This run uses the IHP SG13G2 PDK with a modified .lib file. The gates' delay, capacitance and power values were changed, so the results differ from those of the original IHP SG13G2. The other PDK files (.lef, .gds, wire RC) are unchanged.

==> src/rtl/rr_arbiter8_if.sv <==
// rr_arbiter8_if: request/grant bundle between requesters, the round-robin
// arbiter and the downstream 8-to-3 encoder.
//   req     [7:0]  request lines, bit i = requester i
//   ack            consumer finished with the current grant (one-cycle pulse)
//   grant   [7:0]  registered one-hot grant, bit i drives encoder input a<i>
//   gnt_en         high while grant is non-zero, drives encoder en
//   busy           high while a grant is outstanding
//   timeout        one-cycle pulse on forced release
// Modports: slave = arbiter side, master = requester/consumer side.
interface rr_arbiter8_if;
    logic [7:0] req;
    logic       ack;
    logic [7:0] grant;
    logic       gnt_en;
    logic       busy;
    logic       timeout;

    modport slave (
        input  req,
        input  ack,
        output grant,
        output gnt_en,
        output busy,
        output timeout
    );

    modport master (
        output req,
        output ack,
        input  grant,
        input  gnt_en,
        input  busy,
        input  timeout
    );
endinterface

==> src/rtl/rr_arbiter8.sv <==
// rr_arbiter8: eight-way round-robin arbiter feeding an 8-to-3 encoder.
// A request seen in IDLE is granted on the next edge; the grant is held until
// ack, after which priority rotates to the index just past the served one.
// There is always at least one IDLE cycle (grant=0, gnt_en=0) between grants.
// Ports:
//   clk      rising-edge clock
//   rst      synchronous active-high reset
//   bus      rr_arbiter8_if.slave (req, ack in; grant, gnt_en, busy, timeout out)
// Parameters:
//   TIMEOUT  cycles a grant may be held without ack (2..255), only used when
//            RR_ARB_TIMEOUT_EN is defined.
// Build option:
//   RR_ARB_TIMEOUT_EN  when defined, an unacknowledged grant is force-released
//                      after TIMEOUT cycles and timeout pulses; otherwise the
//                      grant is held until ack or rst and timeout is tied 0.
module rr_arbiter8 #(
    parameter int unsigned TIMEOUT = 16
) (
    input logic          clk,
    input logic          rst,
    rr_arbiter8_if.slave bus
);

    if (TIMEOUT < 2 || TIMEOUT > 255) begin : g_timeout_range_check
        $error("rr_arbiter8: TIMEOUT must be in 2..255");
    end

    typedef enum logic [0:0] {StIdle, StGrant} state_e;

    state_e     state_q, state_d;
    logic [7:0] grant_q, grant_d;
    logic [2:0] gidx_q, gidx_d;   // index of the outstanding grant
    logic [2:0] ptr_q, ptr_d;     // highest-priority index for the next scan
    logic       gnt_en_q, gnt_en_d;
    logic       busy_q, busy_d;
    logic       timeout_q, timeout_d;
    logic       expire;

    // Rotating scan: first set request starting at ptr_q, wrapping mod 8.
    logic [2:0] sel;
    logic [2:0] scan_idx;
    logic       found;

    always_comb begin
        found    = 1'b0;
        sel      = ptr_q;
        scan_idx = '0;
        for (int i = 0; i < 8; i++) begin
            scan_idx = ptr_q + 3'(i);
            if (!found && bus.req[scan_idx]) begin
                found = 1'b1;
                sel   = scan_idx;
            end
        end
    end

`ifdef RR_ARB_TIMEOUT_EN
    logic [7:0] cnt_q, cnt_d;

    // Held at zero while idle, so it is zero on entry to GRANT.
    always_comb begin
        cnt_d = cnt_q;
        if (state_q == StIdle) begin
            cnt_d = '0;
        end else if (!bus.ack) begin
            cnt_d = cnt_q + 8'd1;
        end
    end

    always_ff @(posedge clk) begin
        if (rst) begin
            cnt_q <= '0;
        end else begin
            cnt_q <= cnt_d;
        end
    end

    // An ack in the expiry cycle is a normal release, not a timeout.
    assign expire = (state_q == StGrant) && (cnt_q == 8'(TIMEOUT - 1)) && !bus.ack;
`else
    assign expire = 1'b0;
`endif

    always_comb begin
        state_d   = state_q;
        grant_d   = grant_q;
        gidx_d    = gidx_q;
        ptr_d     = ptr_q;
        gnt_en_d  = gnt_en_q;
        busy_d    = busy_q;
        timeout_d = 1'b0;
        case (state_q)
            StIdle: begin
                grant_d  = '0;
                gnt_en_d = 1'b0;
                busy_d   = 1'b0;
                if (found) begin
                    state_d  = StGrant;
                    grant_d  = 8'd1 << sel;
                    gidx_d   = sel;
                    gnt_en_d = 1'b1;
                    busy_d   = 1'b1;
                end
            end
            StGrant: begin
                // Requests are not sampled here; only ack or expiry release.
                if (bus.ack || expire) begin
                    state_d   = StIdle;
                    grant_d   = '0;
                    gnt_en_d  = 1'b0;
                    busy_d    = 1'b0;
                    ptr_d     = gidx_q + 3'd1;
                    timeout_d = expire;
                end
            end
            default: begin
                state_d  = StIdle;
                grant_d  = '0;
                gnt_en_d = 1'b0;
                busy_d   = 1'b0;
            end
        endcase
    end

    always_ff @(posedge clk) begin
        if (rst) begin
            state_q   <= StIdle;
            grant_q   <= '0;
            gidx_q    <= '0;
            ptr_q     <= '0;
            gnt_en_q  <= 1'b0;
            busy_q    <= 1'b0;
            timeout_q <= 1'b0;
        end else begin
            state_q   <= state_d;
            grant_q   <= grant_d;
            gidx_q    <= gidx_d;
            ptr_q     <= ptr_d;
            gnt_en_q  <= gnt_en_d;
            busy_q    <= busy_d;
            timeout_q <= timeout_d;
        end
    end

    assign bus.grant   = grant_q;
    assign bus.gnt_en  = gnt_en_q;
    assign bus.busy    = busy_q;
    assign bus.timeout = timeout_q;

endmodule

==> src/flat_wrapper.sv <==
// flat-port wrapper written by rule: the top's interface ports become plain ports
module rr_arbiter8_flat 
#(
    parameter int unsigned TIMEOUT = 16
)
  (clk, rst, bus_req, bus_ack, bus_grant, bus_gnt_en, bus_busy, bus_timeout);
  rr_arbiter8_if bus_i ();
  input logic clk;
  input logic rst;
  input wire logic [$bits(bus_i.req)-1:0] bus_req;
  input wire logic [$bits(bus_i.ack)-1:0] bus_ack;
  output wire logic [$bits(bus_i.grant)-1:0] bus_grant;
  output wire logic [$bits(bus_i.gnt_en)-1:0] bus_gnt_en;
  output wire logic [$bits(bus_i.busy)-1:0] bus_busy;
  output wire logic [$bits(bus_i.timeout)-1:0] bus_timeout;
  assign bus_i.req = bus_req;
  assign bus_i.ack = bus_ack;
  assign bus_grant = bus_i.grant;
  assign bus_gnt_en = bus_i.gnt_en;
  assign bus_busy = bus_i.busy;
  assign bus_timeout = bus_i.timeout;
  rr_arbiter8 #(.TIMEOUT(TIMEOUT)) u_core (.clk(clk), .rst(rst), .bus(bus_i));
endmodule
==> config.mk <==
export PLATFORM = ihp-sg13g2
export DESIGN_NAME = rr_arbiter8_flat
export DESIGN_NICKNAME = d
export VERILOG_FILES = /design/src/rtl/rr_arbiter8_if.sv /design/src/rtl/rr_arbiter8.sv /design/src/flat_wrapper.sv
export SDC_FILE = /design/constraint.sdc
export NUM_CORES = 1
export LEC_CHECK = 0
export ABC_AREA = 0
export ABC_CLOCK_PERIOD_IN_PS = 1080
export BUFFER_PORTS_ARGS = -buffer_cell sg13g2_buf_1
export CAP_MARGIN = 20
export CORE_MARGIN = 25
export CORE_UTILIZATION = 54
export DETAILED_ROUTE_END_ITERATION = 16
export GPL_TIMING_DRIVEN = 0
export LIB_FILES = /design/modified/sg13g2_stdcell_typ_1p20V_25C.lib
export PLACE_DENSITY = 0.8
export SLEW_MARGIN = 20
export SYNTH_ARGS = -nofsm -noshare
export SYNTH_HDL_FRONTEND = slang
export SYNTH_SLANG_ARGS = --single-unit
export TNS_END_PERCENT = 5
==> constraint.sdc <==
create_clock -name clk -period 1.08 [get_ports clk]
set_input_delay 0.216 -clock clk [delete_from_list [all_inputs] [get_ports clk]]
set_output_delay 0.216 -clock clk [all_outputs]
set_load 0.05 [all_outputs]
==> ihp-sg13g2_excerpts/config.mk <==
# Excerpt of ihp-sg13g2/config.mk
# The design's config.mk overrides what is set with ?=.
export DONT_USE_CELLS += \
sg13g2_lgcp_1 \
sg13g2_sighold \
sg13g2_slgcp_1 \
sg13g2_dfrbp_2
export IO_PLACER_V ?= Metal2
export IO_PLACER_H ?= Metal3
export MIN_ROUTING_LAYER    ?= Metal2
export MAX_ROUTING_LAYER    ?= Metal5
==> ihp-sg13g2_excerpts/tech.lef <==
# Excerpt of ihp-sg13g2/lef/sg13g2_tech.lef
LAYER Metal2
  TYPE ROUTING ;
  DIRECTION VERTICAL ;
  PITCH 0.48 ;
  WIDTH 0.20 ;
END Metal2
LAYER Metal3
  TYPE ROUTING ;
  DIRECTION HORIZONTAL ;
  PITCH 0.42 ;
  WIDTH 0.20 ;
END Metal3
LAYER Metal4
  TYPE ROUTING ;
  DIRECTION VERTICAL ;
  PITCH 0.48 ;
  WIDTH 0.20 ;
END Metal4
LAYER Metal5
  TYPE ROUTING ;
  DIRECTION HORIZONTAL ;
  PITCH 0.42 ;
  WIDTH 0.20 ;
END Metal5
# Excerpt of ihp-sg13g2/lef/sg13g2_stdcell.lef
SITE CoreSite
  CLASS CORE ;
  SIZE 0.48 BY 3.78 ;
END CoreSite
==> ihp-sg13g2_excerpts/setRC.tcl <==
# Excerpt of ihp-sg13g2/setRC.tcl
# Resistance in kohm and capacitance in pF, per um of wire. Final timing uses extracted values instead.
set_layer_rc -layer Metal2 -resistance 2.53519E-03 -capacitance 1.69121E-04
set_layer_rc -layer Metal3 -resistance 1.54329E-03 -capacitance 1.82832E-04
set_layer_rc -layer Metal4 -resistance 6.31424E-04 -capacitance 1.66454E-04
set_layer_rc -layer Metal5 -resistance 6.84051E-04 -capacitance 8.57431E-05
set_wire_rc -signal -resistance 2.07259E-03 -capacitance 1.73072E-04
set_wire_rc -clock -resistance 2.48603E-03 -capacitance 1.44812E-04
==> ihp-sg13g2_excerpts/modified/cells.lib <==
/* modified .lib: these are not the original PDK's values */
/* Excerpt of the modified library that the flow read. It holds, for a selection of cell families,
   the type with the most total area after synthesis. Some cells of the worst setup path after
   synthesis are included. Delay tables are given for some arcs of that path, cut to the rows and
   columns near its slews and loads. Of an arc's conditions, only those that set its delay on the
   path are kept. The other tables are samples, cut to their first index points. Other cells,
   attributes and tables are omitted. */
/* /design/modified/sg13g2_stdcell_typ_1p20V_25C.lib (modified) */
library (sg13g2_stdcell_typ_1p20V_25C) {
  delay_model : table_lookup;
  capacitive_load_unit (1,pf);
  leakage_power_unit : "1pW";
  time_unit : "1ns";
  voltage_unit : "1V";
  nom_voltage : 1.2;
  power_lut_template (POWER_7x7ds1) {
    variable_1 : input_transition_time;
    variable_2 : total_output_net_capacitance;
  }
  lu_table_template (TIMING_DELAY_7x7ds1) {
    variable_1 : input_net_transition;
    variable_2 : total_output_net_capacitance;
  }
  power_lut_template (passive_POWER_7x1ds1) {
    variable_1 : input_transition_time;
  }
  cell (sg13g2_a21oi_1) {
    area : 9.072;
    cell_leakage_power : 82.4234;
    pin (Y) {
      direction : "output";
      function : "!((A1*A2)+B1)";
      max_capacitance : 0.3;
    }
    pin (A1) {
      direction : "input";
      capacitance : 0.00198919;
    }
    pin (A2) {
      direction : "input";
      capacitance : 0.00201266;
    }
    pin (B1) {
      direction : "input";
      capacitance : 0.00189967;
    }
  }
  cell (sg13g2_a21oi_2) {
    area : 14.5152;
    pin (Y) {
      direction : "output";
      function : "!((A1*A2)+B1)";
      max_capacitance : 0.6;
      timing () {
        related_pin : "A1";
        timing_sense : negative_unate;
        timing_type : combinational;
        cell_fall (TIMING_DELAY_7x7ds1) {
          index_1 ("0.0186, 0.0966");
          index_2 ("0.001, 0.0468, 0.078");
          values ( \
            "0.0353726, 0.130956, 0.193868", \
            "0.0624494, 0.172147, 0.235511" \
          );
        }
      }
      timing () {
        related_pin : "B1";
        timing_sense : negative_unate;
        timing_type : combinational;
        when : "(A1 * !A2)";
        cell_rise (TIMING_DELAY_7x7ds1) {
          index_1 ("0.0186, 0.0966");
          index_2 ("0.001, 0.0468");
          values ( \
            "0.0393952, 0.173654", \
            "0.0647332, 0.208185" \
          );
        }
      }
    }
    pin (A1) {
      direction : "input";
      capacitance : 0.00383661;
    }
    pin (A2) {
      direction : "input";
      capacitance : 0.00401298;
    }
    pin (B1) {
      direction : "input";
      capacitance : 0.00372247;
    }
  }
  cell (sg13g2_and2_1) {
    area : 9.072;
    cell_leakage_power : 107.336;
    pin (X) {
      direction : "output";
      function : "(A*B)";
      max_capacitance : 0.3;
    }
    pin (A) {
      direction : "input";
      capacitance : 0.00221203;
    }
    pin (B) {
      direction : "input";
      capacitance : 0.00220642;
    }
  }
  cell (sg13g2_and4_1) {
    area : 14.5152;
    pin (X) {
      direction : "output";
      function : "(A*B*C*D)";
      max_capacitance : 0.3;
      timing () {
        related_pin : "D";
        timing_sense : positive_unate;
        timing_type : combinational;
        cell_fall (TIMING_DELAY_7x7ds1) {
          index_1 ("0.0186, 0.0966, 0.174");
          index_2 ("0.001, 0.0234");
          values ( \
            "0.0717373, 0.128506", \
            "0.109657, 0.166893", \
            "0.136438, 0.195053" \
          );
        }
      }
    }
    pin (A) {
      direction : "input";
      capacitance : 0.0020617;
    }
    pin (B) {
      direction : "input";
      capacitance : 0.00217134;
    }
    pin (C) {
      direction : "input";
      capacitance : 0.00216734;
    }
    pin (D) {
      direction : "input";
      capacitance : 0.00217426;
    }
  }
  cell (sg13g2_buf_8) {
    area : 23.5872;
    cell_leakage_power : 775.813;
    pin (X) {
      direction : "output";
      function : "A";
      max_capacitance : 2.4;
      timing () {
        related_pin : "A";
        timing_sense : positive_unate;
        timing_type : combinational;
        cell_fall (TIMING_DELAY_7x7ds1) {
          index_1 ("0.0186, 0.0966");
          index_2 ("0.001, 0.1872, 0.312");
          values ( \
            "0.06178, 0.126012, 0.161016", \
            "0.098194, 0.163612, 0.198674" \
          );
        }
      }
    }
    pin (A) {
      direction : "input";
      capacitance : 0.00668131;
    }
  }
  cell (sg13g2_dfrbpq_1) {
    area : 48.9888;
    cell_leakage_power : 454.359;
    pin (Q) {
      direction : "output";
      function : "IQ";
      max_capacitance : 0.3;
      timing () {
        related_pin : "CLK";
        timing_sense : non_unate;
        timing_type : rising_edge;
        cell_rise (TIMING_DELAY_7x7ds1) {
          index_1 ("0.0186, 0.0966");
          index_2 ("0.001, 0.0234, 0.039");
          values ( \
            "0.115671, 0.163951, 0.196005", \
            "0.143473, 0.192179, 0.224319" \
          );
        }
      }
    }
    pin (CLK) {
      direction : "input";
      capacitance : 0.00191108;
      internal_power () {
        rise_power (passive_POWER_7x1ds1) {
          index_1 ("0.0186, 0.0966");
          values ( \
            "0.0113782, 0.0109803" \
          );
        }
      }
    }
    pin (D) {
      direction : "input";
      capacitance : 0.000979538;
    }
    pin (RESET_B) {
      direction : "input";
      capacitance : 0.0035098;
    }
    ff (IQ,IQN) {
      clear : "RESET_B'";
      clocked_on : "CLK";
      next_state : "D";
    }
  }
  cell (sg13g2_inv_1) {
    area : 5.4432;
    cell_leakage_power : 65.5233;
    pin (Y) {
      direction : "output";
      function : "!(A)";
      max_capacitance : 0.3;
      timing () {
        related_pin : "A";
        timing_sense : negative_unate;
        timing_type : combinational;
        cell_rise (TIMING_DELAY_7x7ds1) {
          index_1 ("0.0186, 0.0966, 0.174");
          index_2 ("0.001, 0.0234, 0.039");
          values ( \
            "0.0201534, 0.083199, 0.125574", \
            "0.0390367, 0.124831, 0.168895", \
            "0.0484701, 0.157809, 0.207012" \
          );
        }
      }
    }
    pin (A) {
      direction : "input";
      capacitance : 0.00212191;
    }
  }
  cell (sg13g2_mux4_1) {
    area : 38.1024;
    cell_leakage_power : 395.229;
    pin (X) {
      direction : "output";
      function : "(A0*(!S0*!S1))+(A1*(S0*!S1))+(A2*(!S0*S1))+(A3*(S0*S1))";
      max_capacitance : 0.3;
      timing () {
        related_pin : "A0";
        timing_sense : positive_unate;
        timing_type : combinational;
        cell_rise (TIMING_DELAY_7x7ds1) {
          index_1 ("0.0186, 0.0966, 0.174");
          index_2 ("0.001, 0.0234");
          values ( \
            "0.0934952, 0.147679", \
            "0.115903, 0.170179", \
            "0.134642, 0.189562" \
          );
        }
      }
      internal_power () {
        related_pin : "S1";
        rise_power (POWER_7x7ds1) {
          index_1 ("0.0186, 0.0966, 0.174");
          index_2 ("0.001, 0.0234");
          values ( \
            "0.00669282, 0.0069621", \
            "0.00695688, 0.00728304", \
            "0.00720164, 0.00744833" \
          );
        }
      }
    }
    pin (A0) {
      direction : "input";
      capacitance : 0.00236504;
    }
    pin (A1) {
      direction : "input";
      capacitance : 0.00234578;
    }
    pin (A2) {
      direction : "input";
      capacitance : 0.00236389;
    }
    pin (A3) {
      direction : "input";
      capacitance : 0.00241639;
    }
    pin (S0) {
      direction : "input";
      capacitance : 0.00701146;
    }
    pin (S1) {
      direction : "input";
      capacitance : 0.00426534;
    }
  }
  cell (sg13g2_nand2_1) {
    area : 7.2576;
    cell_leakage_power : 88.5577;
    pin (Y) {
      direction : "output";
      function : "!(A*B)";
      max_capacitance : 0.3;
      timing () {
        related_pin : "A";
        timing_sense : negative_unate;
        timing_type : combinational;
        cell_rise (TIMING_DELAY_7x7ds1) {
          index_1 ("0.0186, 0.0966");
          index_2 ("0.001, 0.0234");
          values ( \
            "0.0206734, 0.0790429", \
            "0.0397721, 0.117857" \
          );
        }
      }
    }
    pin (A) {
      direction : "input";
      capacitance : 0.00193357;
    }
    pin (B) {
      direction : "input";
      capacitance : 0.00199534;
    }
  }
  cell (sg13g2_nor2_1) {
    area : 7.2576;
    cell_leakage_power : 108.63;
    pin (Y) {
      direction : "output";
      function : "!(A+B)";
      max_capacitance : 0.3;
    }
    pin (A) {
      direction : "input";
      capacitance : 0.00203726;
    }
    pin (B) {
      direction : "input";
      capacitance : 0.00195577;
    }
  }
  cell (sg13g2_nor4_2) {
    area : 21.7728;
    pin (Y) {
      direction : "output";
      function : "!(A+B+C+D)";
      max_capacitance : 0.6;
      timing () {
        related_pin : "A";
        timing_sense : negative_unate;
        timing_type : combinational;
        cell_rise (TIMING_DELAY_7x7ds1) {
          index_1 ("0.0186, 0.0966, 0.174");
          index_2 ("0.001, 0.0468, 0.078");
          values ( \
            "0.100084, 0.347503, 0.513445", \
            "0.122994, 0.370908, 0.537446", \
            "0.137983, 0.388489, 0.555215" \
          );
        }
      }
    }
    pin (A) {
      direction : "input";
      capacitance : 0.00385845;
    }
    pin (B) {
      direction : "input";
      capacitance : 0.0038305;
    }
    pin (C) {
      direction : "input";
      capacitance : 0.00380028;
    }
    pin (D) {
      direction : "input";
      capacitance : 0.00370776;
    }
  }
  cell (sg13g2_o21ai_1) {
    area : 9.072;
    cell_leakage_power : 124.107;
    pin (Y) {
      direction : "output";
      function : "!((A1+A2)*B1)";
      max_capacitance : 0.3;
      timing () {
        related_pin : "A1";
        timing_sense : negative_unate;
        timing_type : combinational;
        cell_rise (TIMING_DELAY_7x7ds1) {
          index_1 ("0.0186, 0.0966, 0.174");
          index_2 ("0.001, 0.0234, 0.039");
          values ( \
            "0.043447, 0.145358, 0.21514", \
            "0.0619764, 0.166421, 0.236387", \
            "0.0740246, 0.184447, 0.254669" \
          );
        }
      }
      internal_power () {
        related_pin : "B1";
        rise_power (POWER_7x7ds1) {
          index_1 ("0.0186, 0.0966, 0.174");
          index_2 ("0.001, 0.0234, 0.039");
          values ( \
            "0.00136365, 0.00177718, 0.00177104", \
            "0.00124016, 0.00158713, 0.0016185", \
            "0.00135955, 0.00147065, 0.00158044" \
          );
        }
      }
    }
    pin (A1) {
      direction : "input";
      capacitance : 0.00236009;
    }
    pin (A2) {
      direction : "input";
      capacitance : 0.00233842;
    }
    pin (B1) {
      direction : "input";
      capacitance : 0.00224674;
    }
  }
  cell (sg13g2_or3_2) {
    area : 14.5152;
    cell_leakage_power : 223.204;
    pin (X) {
      direction : "output";
      function : "(A+B+C)";
      max_capacitance : 0.6;
      timing () {
        related_pin : "A";
        timing_sense : positive_unate;
        timing_type : combinational;
        cell_rise (TIMING_DELAY_7x7ds1) {
          index_1 ("0.0186, 0.0966");
          index_2 ("0.001, 0.0468");
          values ( \
            "0.0484047, 0.0962819", \
            "0.0768593, 0.125196" \
          );
        }
      }
    }
    pin (A) {
      direction : "input";
      capacitance : 0.00243055;
    }
    pin (B) {
      direction : "input";
      capacitance : 0.00237025;
    }
    pin (C) {
      direction : "input";
      capacitance : 0.00225291;
    }
  }
  cell (sg13g2_tiehi) {
    area : 7.2576;
    cell_leakage_power : 52.8402;
    pin (L_HI) {
      direction : "output";
      function : "1";
    }
  }
  cell (sg13g2_xnor2_1) {
    area : 14.5152;
    cell_leakage_power : 157.761;
    pin (Y) {
      direction : "output";
      function : "!(A^B)";
      max_capacitance : 0.3;
      timing () {
        related_pin : "B";
        timing_sense : non_unate;
        timing_type : combinational;
        cell_rise (TIMING_DELAY_7x7ds1) {
          index_1 ("0.0186, 0.0966");
          index_2 ("0.001, 0.0234");
          values ( \
            "0.0301696, 0.115334", \
            "0.048281, 0.138383" \
          );
        }
      }
    }
    pin (A) {
      direction : "input";
      capacitance : 0.00382282;
    }
    pin (B) {
      direction : "input";
      capacitance : 0.00346005;
    }
  }
}
(results with the modified .lib)
# Cells and area after synthesis, for the excerpt's cell types
# synth_cells_by_type
cell_type	n	area_um2
dfrbpq_1	16	783.8
mux4_1	10	381.0
o21ai_1	21	190.5
buf_8	8	188.7
a21oi_1	13	117.9
nand2_1	16	116.1
nor2_1	13	94.3
and2_1	8	72.6
a21oi_2	4	58.1
nor4_2	2	43.5
xnor2_1	3	43.5
inv_1	7	38.1
and4_1	1	14.5
or3_2	1	14.5
tiehi	1	7.3
types not in the excerpt (19)	63	791.0
all cells	187	2955.5

# Cell delays on the worst setup path before layout
# No wires, ideal clock.
# synth_launch
path_type	input port to flip-flop
port_arrival_ns	0.2160
# synth_arcs
cell_type	arc	edges	input_slew_ns	load_pF	cell_delay_ns	out_arrival_ns
buf_8	A to X	fall to fall	0.0000	0.0201	0.0597	0.2757
and4_1	D to X	fall to fall	0.0221	0.0036	0.0799	0.3556
a21o_1	B1 to X	fall to fall	0.0247	0.0082	0.1113	0.4669
nor4_2	A to Y	fall to rise	0.0418	0.0045	0.1259	0.5927
and3_1	A to X	rise to rise	0.0919	0.0068	0.1325	0.7252
buf_8	A to X	rise to rise	0.0454	0.0219	0.0755	0.8007
a22oi_1	B2 to Y	rise to fall	0.0251	0.0036	0.0470	0.8477
a21oi_2	B1 to Y	fall to rise	0.0541	0.0070	0.0691	0.9168
xnor2_1	B to Y	rise to rise	0.0592	0.0135	0.0886	1.0054
a21oi_2	A1 to Y	rise to fall	0.0918	0.0010	0.0608	1.0661
# synth_path_end
t_arrival_ns	1.0661
required_time_ns	0.9886
setup_slack_ns	-0.0775

(results with the modified .lib)
==> impl_metrics.py <==
metrics = {
    "run_status": {
        "outcome": "finished, violations left",
        "violations": "setup timing",
    },
    "finish": {
        "multiInputGateArea_sq_um": 1874,
        "drive_gt1_frac": 0.1862,
        "final_core_util": 0.6808,
        "fillers": 265,
        "area_growth_pct": 21.49,
        "final-instance-count-excl-fill": 247,
        "nets": 260,
        "n_antenna_cell": 0,
        "area.sequential_sq_um": 787.5,
    },
    "critical_path": {
        "cp_data_required_time_ps": 1160,
        "reg2reg_to": "u_core.bus.grant[5]$_SDFFE_PP0P_",
        "rrSetupSlack_ps": -250,
        "crit_path_max_fanout": 8,
        "rr_worst_depth": 12,
        "path_cells": "buf_16 > buf_16 > mux4_1 > mux2_2 > nor4_2 > and3_1 > buf_8 > a22oi_1 > xnor2_1 > buf_1 > nand2_2 > o21ai_1",
        "r2r-start": "u_core.ptr_q[1]$_SDFFE_PP0P_",
        "slowest_stage": "dfrbpq_2",
        "crit_top_cell": "buf_16",
        "worstPathArrival_ps": 1410,
        "worstSetupPathType": "reg2reg",
        "end_kind": "register",
        "cp-start-kind": "register",
        "cpPeakStageDelay_ps": 160,
    },
    "synthesis": {
        "ys.flop_type": "dfrbpq_1",
        "synth.most_common_cell": "o21ai_1",
        "ys_types": 34,
        "synthesis.area_sq_um": 2956,
        "syn_avg_cell_area_sq_um": 15.81,
        "yosysTopAreaCellShare": 0.2652,
        "syn_inst": 187,
        "ys_ff_latch": 16,
        "seq_area_frac_synth": 0.2652,
        "yosys_warnings": 1,
        "synth_top_area_cell": "dfrbpq_1",
        "ys_top_cells_by_count": "o21ai_1, dfrbpq_1, nand2_1, a21oi_1, nor2_1",
        "synth_top_cells_by_area": "dfrbpq_1, mux4_1, o21ai_1",
    },
    "cts": {
        "cts.sinks": 16,
        "insertion_delay_ps": 170,
        "cts_buffers": 5,
        "cts_tree": "built",
        "root_buffer": "buf_4",
        "cts-htree-levels": 2,
        "hold_buffers": 0,
        "path_clk_slew_ps": 30,
        "clockBufferDepth": 2,
    },
    "floorplan": {
        "coreArea_sq_um": 5274,
        "ios": 22,
        "initial_utilization": 0.5604,
        "rows": 19,
        "taps": 0,
        "dieArea_sq_um": 15370,
        "die_h_um": 124.0,
        "dieWidth_um": 124.0,
    },
    "placement": {
        "pre_cts_slack_ps": -585.1,
        "gp_congestion": 0.4839,
        "dp.cells": 230,
        "portBuffers": 16,
        "dp_hpwl_um": 4467,
    },
    "power": {
        "finalPower_mw": 1.752,
        "ir_drop_mv": 4.364,
        "p_per_area_nw_per_um2": 487.9,
        "total_leakage_power_nw": 122.8,
    },
    "sta": {
        "max_freq_mhz": 749.2,
        "worst_slew_pin_slew_ps": 221.4,
        "hold_viol": 0,
        "fin_crit_ps": 1335,
        "setup_viol": 13,
        "post-route-period-util": 1.236,
        "fin_skew_ps": 3.676,
        "slew_viol_final": 0,
        "fin_tns_setup_ps": -2763,
        "layout_setup_ws_ps": -254.7,
        "drv_fanout": 0,
        "max-slew-margin-rel": 0.9117,
        "rsz0062_at_grt": "yes",
    },
    "detailed_routing": {
        "drt_wl_total_um": 6022,
        "drt_iter0_drc": 164,
        "wire_per_inst_um": 24.38,
        "drtPass1Iterations": 4,
        "wl_metal4_um": 232,
        "wl_metal2_um": 3280,
        "final_antenna_net_count": 0,
        "drc": 0,
        "route.metal3.wl_um": 2510,
        "viasPerCell": 6.344,
        "via_count": 1567,
    },
    "global_route": {
        "grt_pass1_vias": 1542,
        "antenna_found_initial": 0,
        "grt_max_degree": 9,
        "grt_overflow": 0,
        "grt_first_pass_wirelength_um": 9640,
        "grt_usage": 0.05412,
    },
    "hold_path": {
        "holdCritPathClass": "in2reg",
        "hold-path-cell-count": 2,
        "min_to": "u_core.bus.gnt_en$_SDFFE_PP0P_",
        "hold_path_startpoint": "rst",
    },
    "job": {
        "max_cap_viol_count": 0,
    },
}
worst max-delay path: cells and delay by family, from the launching register on:
kind | cells | cell delay, ps
AOI/OAI and AO/OA | 2 | 110
muxes | 2 | 240
buffers and inverters | 4 | 320
DFF | 1 | 160
xor gates and xnor gates | 1 | 90
and+or+nand+nor | 3 | 320
what timing repair did:
item | CTS | global route
endpoints found under the setup margin | 13 | 13
setup buffers | 7 | 6
pin swaps | 7 | 13
resized for setup | 21 | 13
per-layer routing:
metal | GRT usage | share of wire | up-vias
Metal4 | 0.0008939 | 0.039 | 0
Metal2 | 0.1427 | 0.54 | 720
Metal5 | 0 | 0 | -
Metal3 | 0.08028 | 0.42 | 49
Metal1 | - | - | 798
cells by family (layout without fill, tap and decap cells):
kind of cell | after synthesis | count (layout) | synth area share
AOI/OAI and AO/OA | 49 | 49 | 0.1712
other | 2 | 17 | 0.004911
and+or+nand+nor | 73 | 73 | 0.2345
muxes | 19 | 19 | 0.1866
buffers and inverters | 22 | 67 | 0.1080
xor gates and xnor gates | 6 | 6 | 0.02947
DFF | 16 | 16 | 0.2652
report_power, final:
group | switching, mW | internal, mW
Sequential | 0.0169 | 0.888
Clock | 0.104 | 0.185
Combinational | 0.267 | 0.290
Total | 0.388 | 1.36
area by class of cell:
| class | instances | area share |
|---|---|---|
| Buffer | 13 | 0.07377 |
| Tie cell | 17 | 0.03436 |
| Multi-Input combinational cell | 147 | 0.5220 |
| Sequential cell | 16 | 0.2193 |
| Timing Repair Buffer | 41 | 0.1162 |
| Inverter | 8 | 0.01415 |
| Clock buffer | 5 | 0.02021 |
cells in the final DEF (no fill, tap or decap), types with 4 or more instances in the layout:
master    count
nor2_1       12
and2_1        7
nand2b_1      5
buf_4         7
inv_1         6
a21oi_2       6
nand3_1       6
mux2_1        5
buf_1        36
and3_1        5
tiehi        16
a21oi_1      11
a21o_1        5
dfrbpq_1     14
o21ai_1      21
buf_8        12
nand3b_1      7
nand2_1      15
mux4_1       10
mux2_2        4
worst max-delay path by stage:
stage                                        to  cells after the start  slack (ps)                         start
3_5_place_dp   u_core.bus.grant[0]$_SDFFE_PP0P_                     12        -590  u_core.ptr_q[1]$_SDFFE_PP0P_
4_1_cts        u_core.bus.grant[2]$_SDFFE_PP0P_                     11        -270  u_core.ptr_q[1]$_SDFFE_PP0P_
2_1_floorplan     u_core.gidx_q[1]$_SDFFE_PP0P_                     10         -80                    bus_req[0]
5_1_grt        u_core.bus.grant[5]$_SDFFE_PP0P_                     12        -350  u_core.ptr_q[1]$_SDFFE_PP0P_
6_report       u_core.bus.grant[5]$_SDFFE_PP0P_                     12        -250  u_core.ptr_q[1]$_SDFFE_PP0P_
3_3_place_gp      u_core.gidx_q[1]$_SDFFE_PP0P_                     10        -290                    bus_req[2]
metrics by stage:
stage / hold WS, ps / area (sq um)
floorplan: 212.5 / 3065
global placement: 190.4 / 3181
detailed placement: 193.0 / 3268
CTS: 158.8 / 3476
global route: 165.2 / 3591
finish: 161.2 / 3591
flip-flops by register name, indices dropped and copies added (netlist names):
name	flops
u_core.bus.gnt_en	1
u_core.bus.grant	8
u_core.gidx_q	3
u_core.ptr_q	3
u_core.state_q	1
Note: power is estimated with default switching activity, not from simulation.
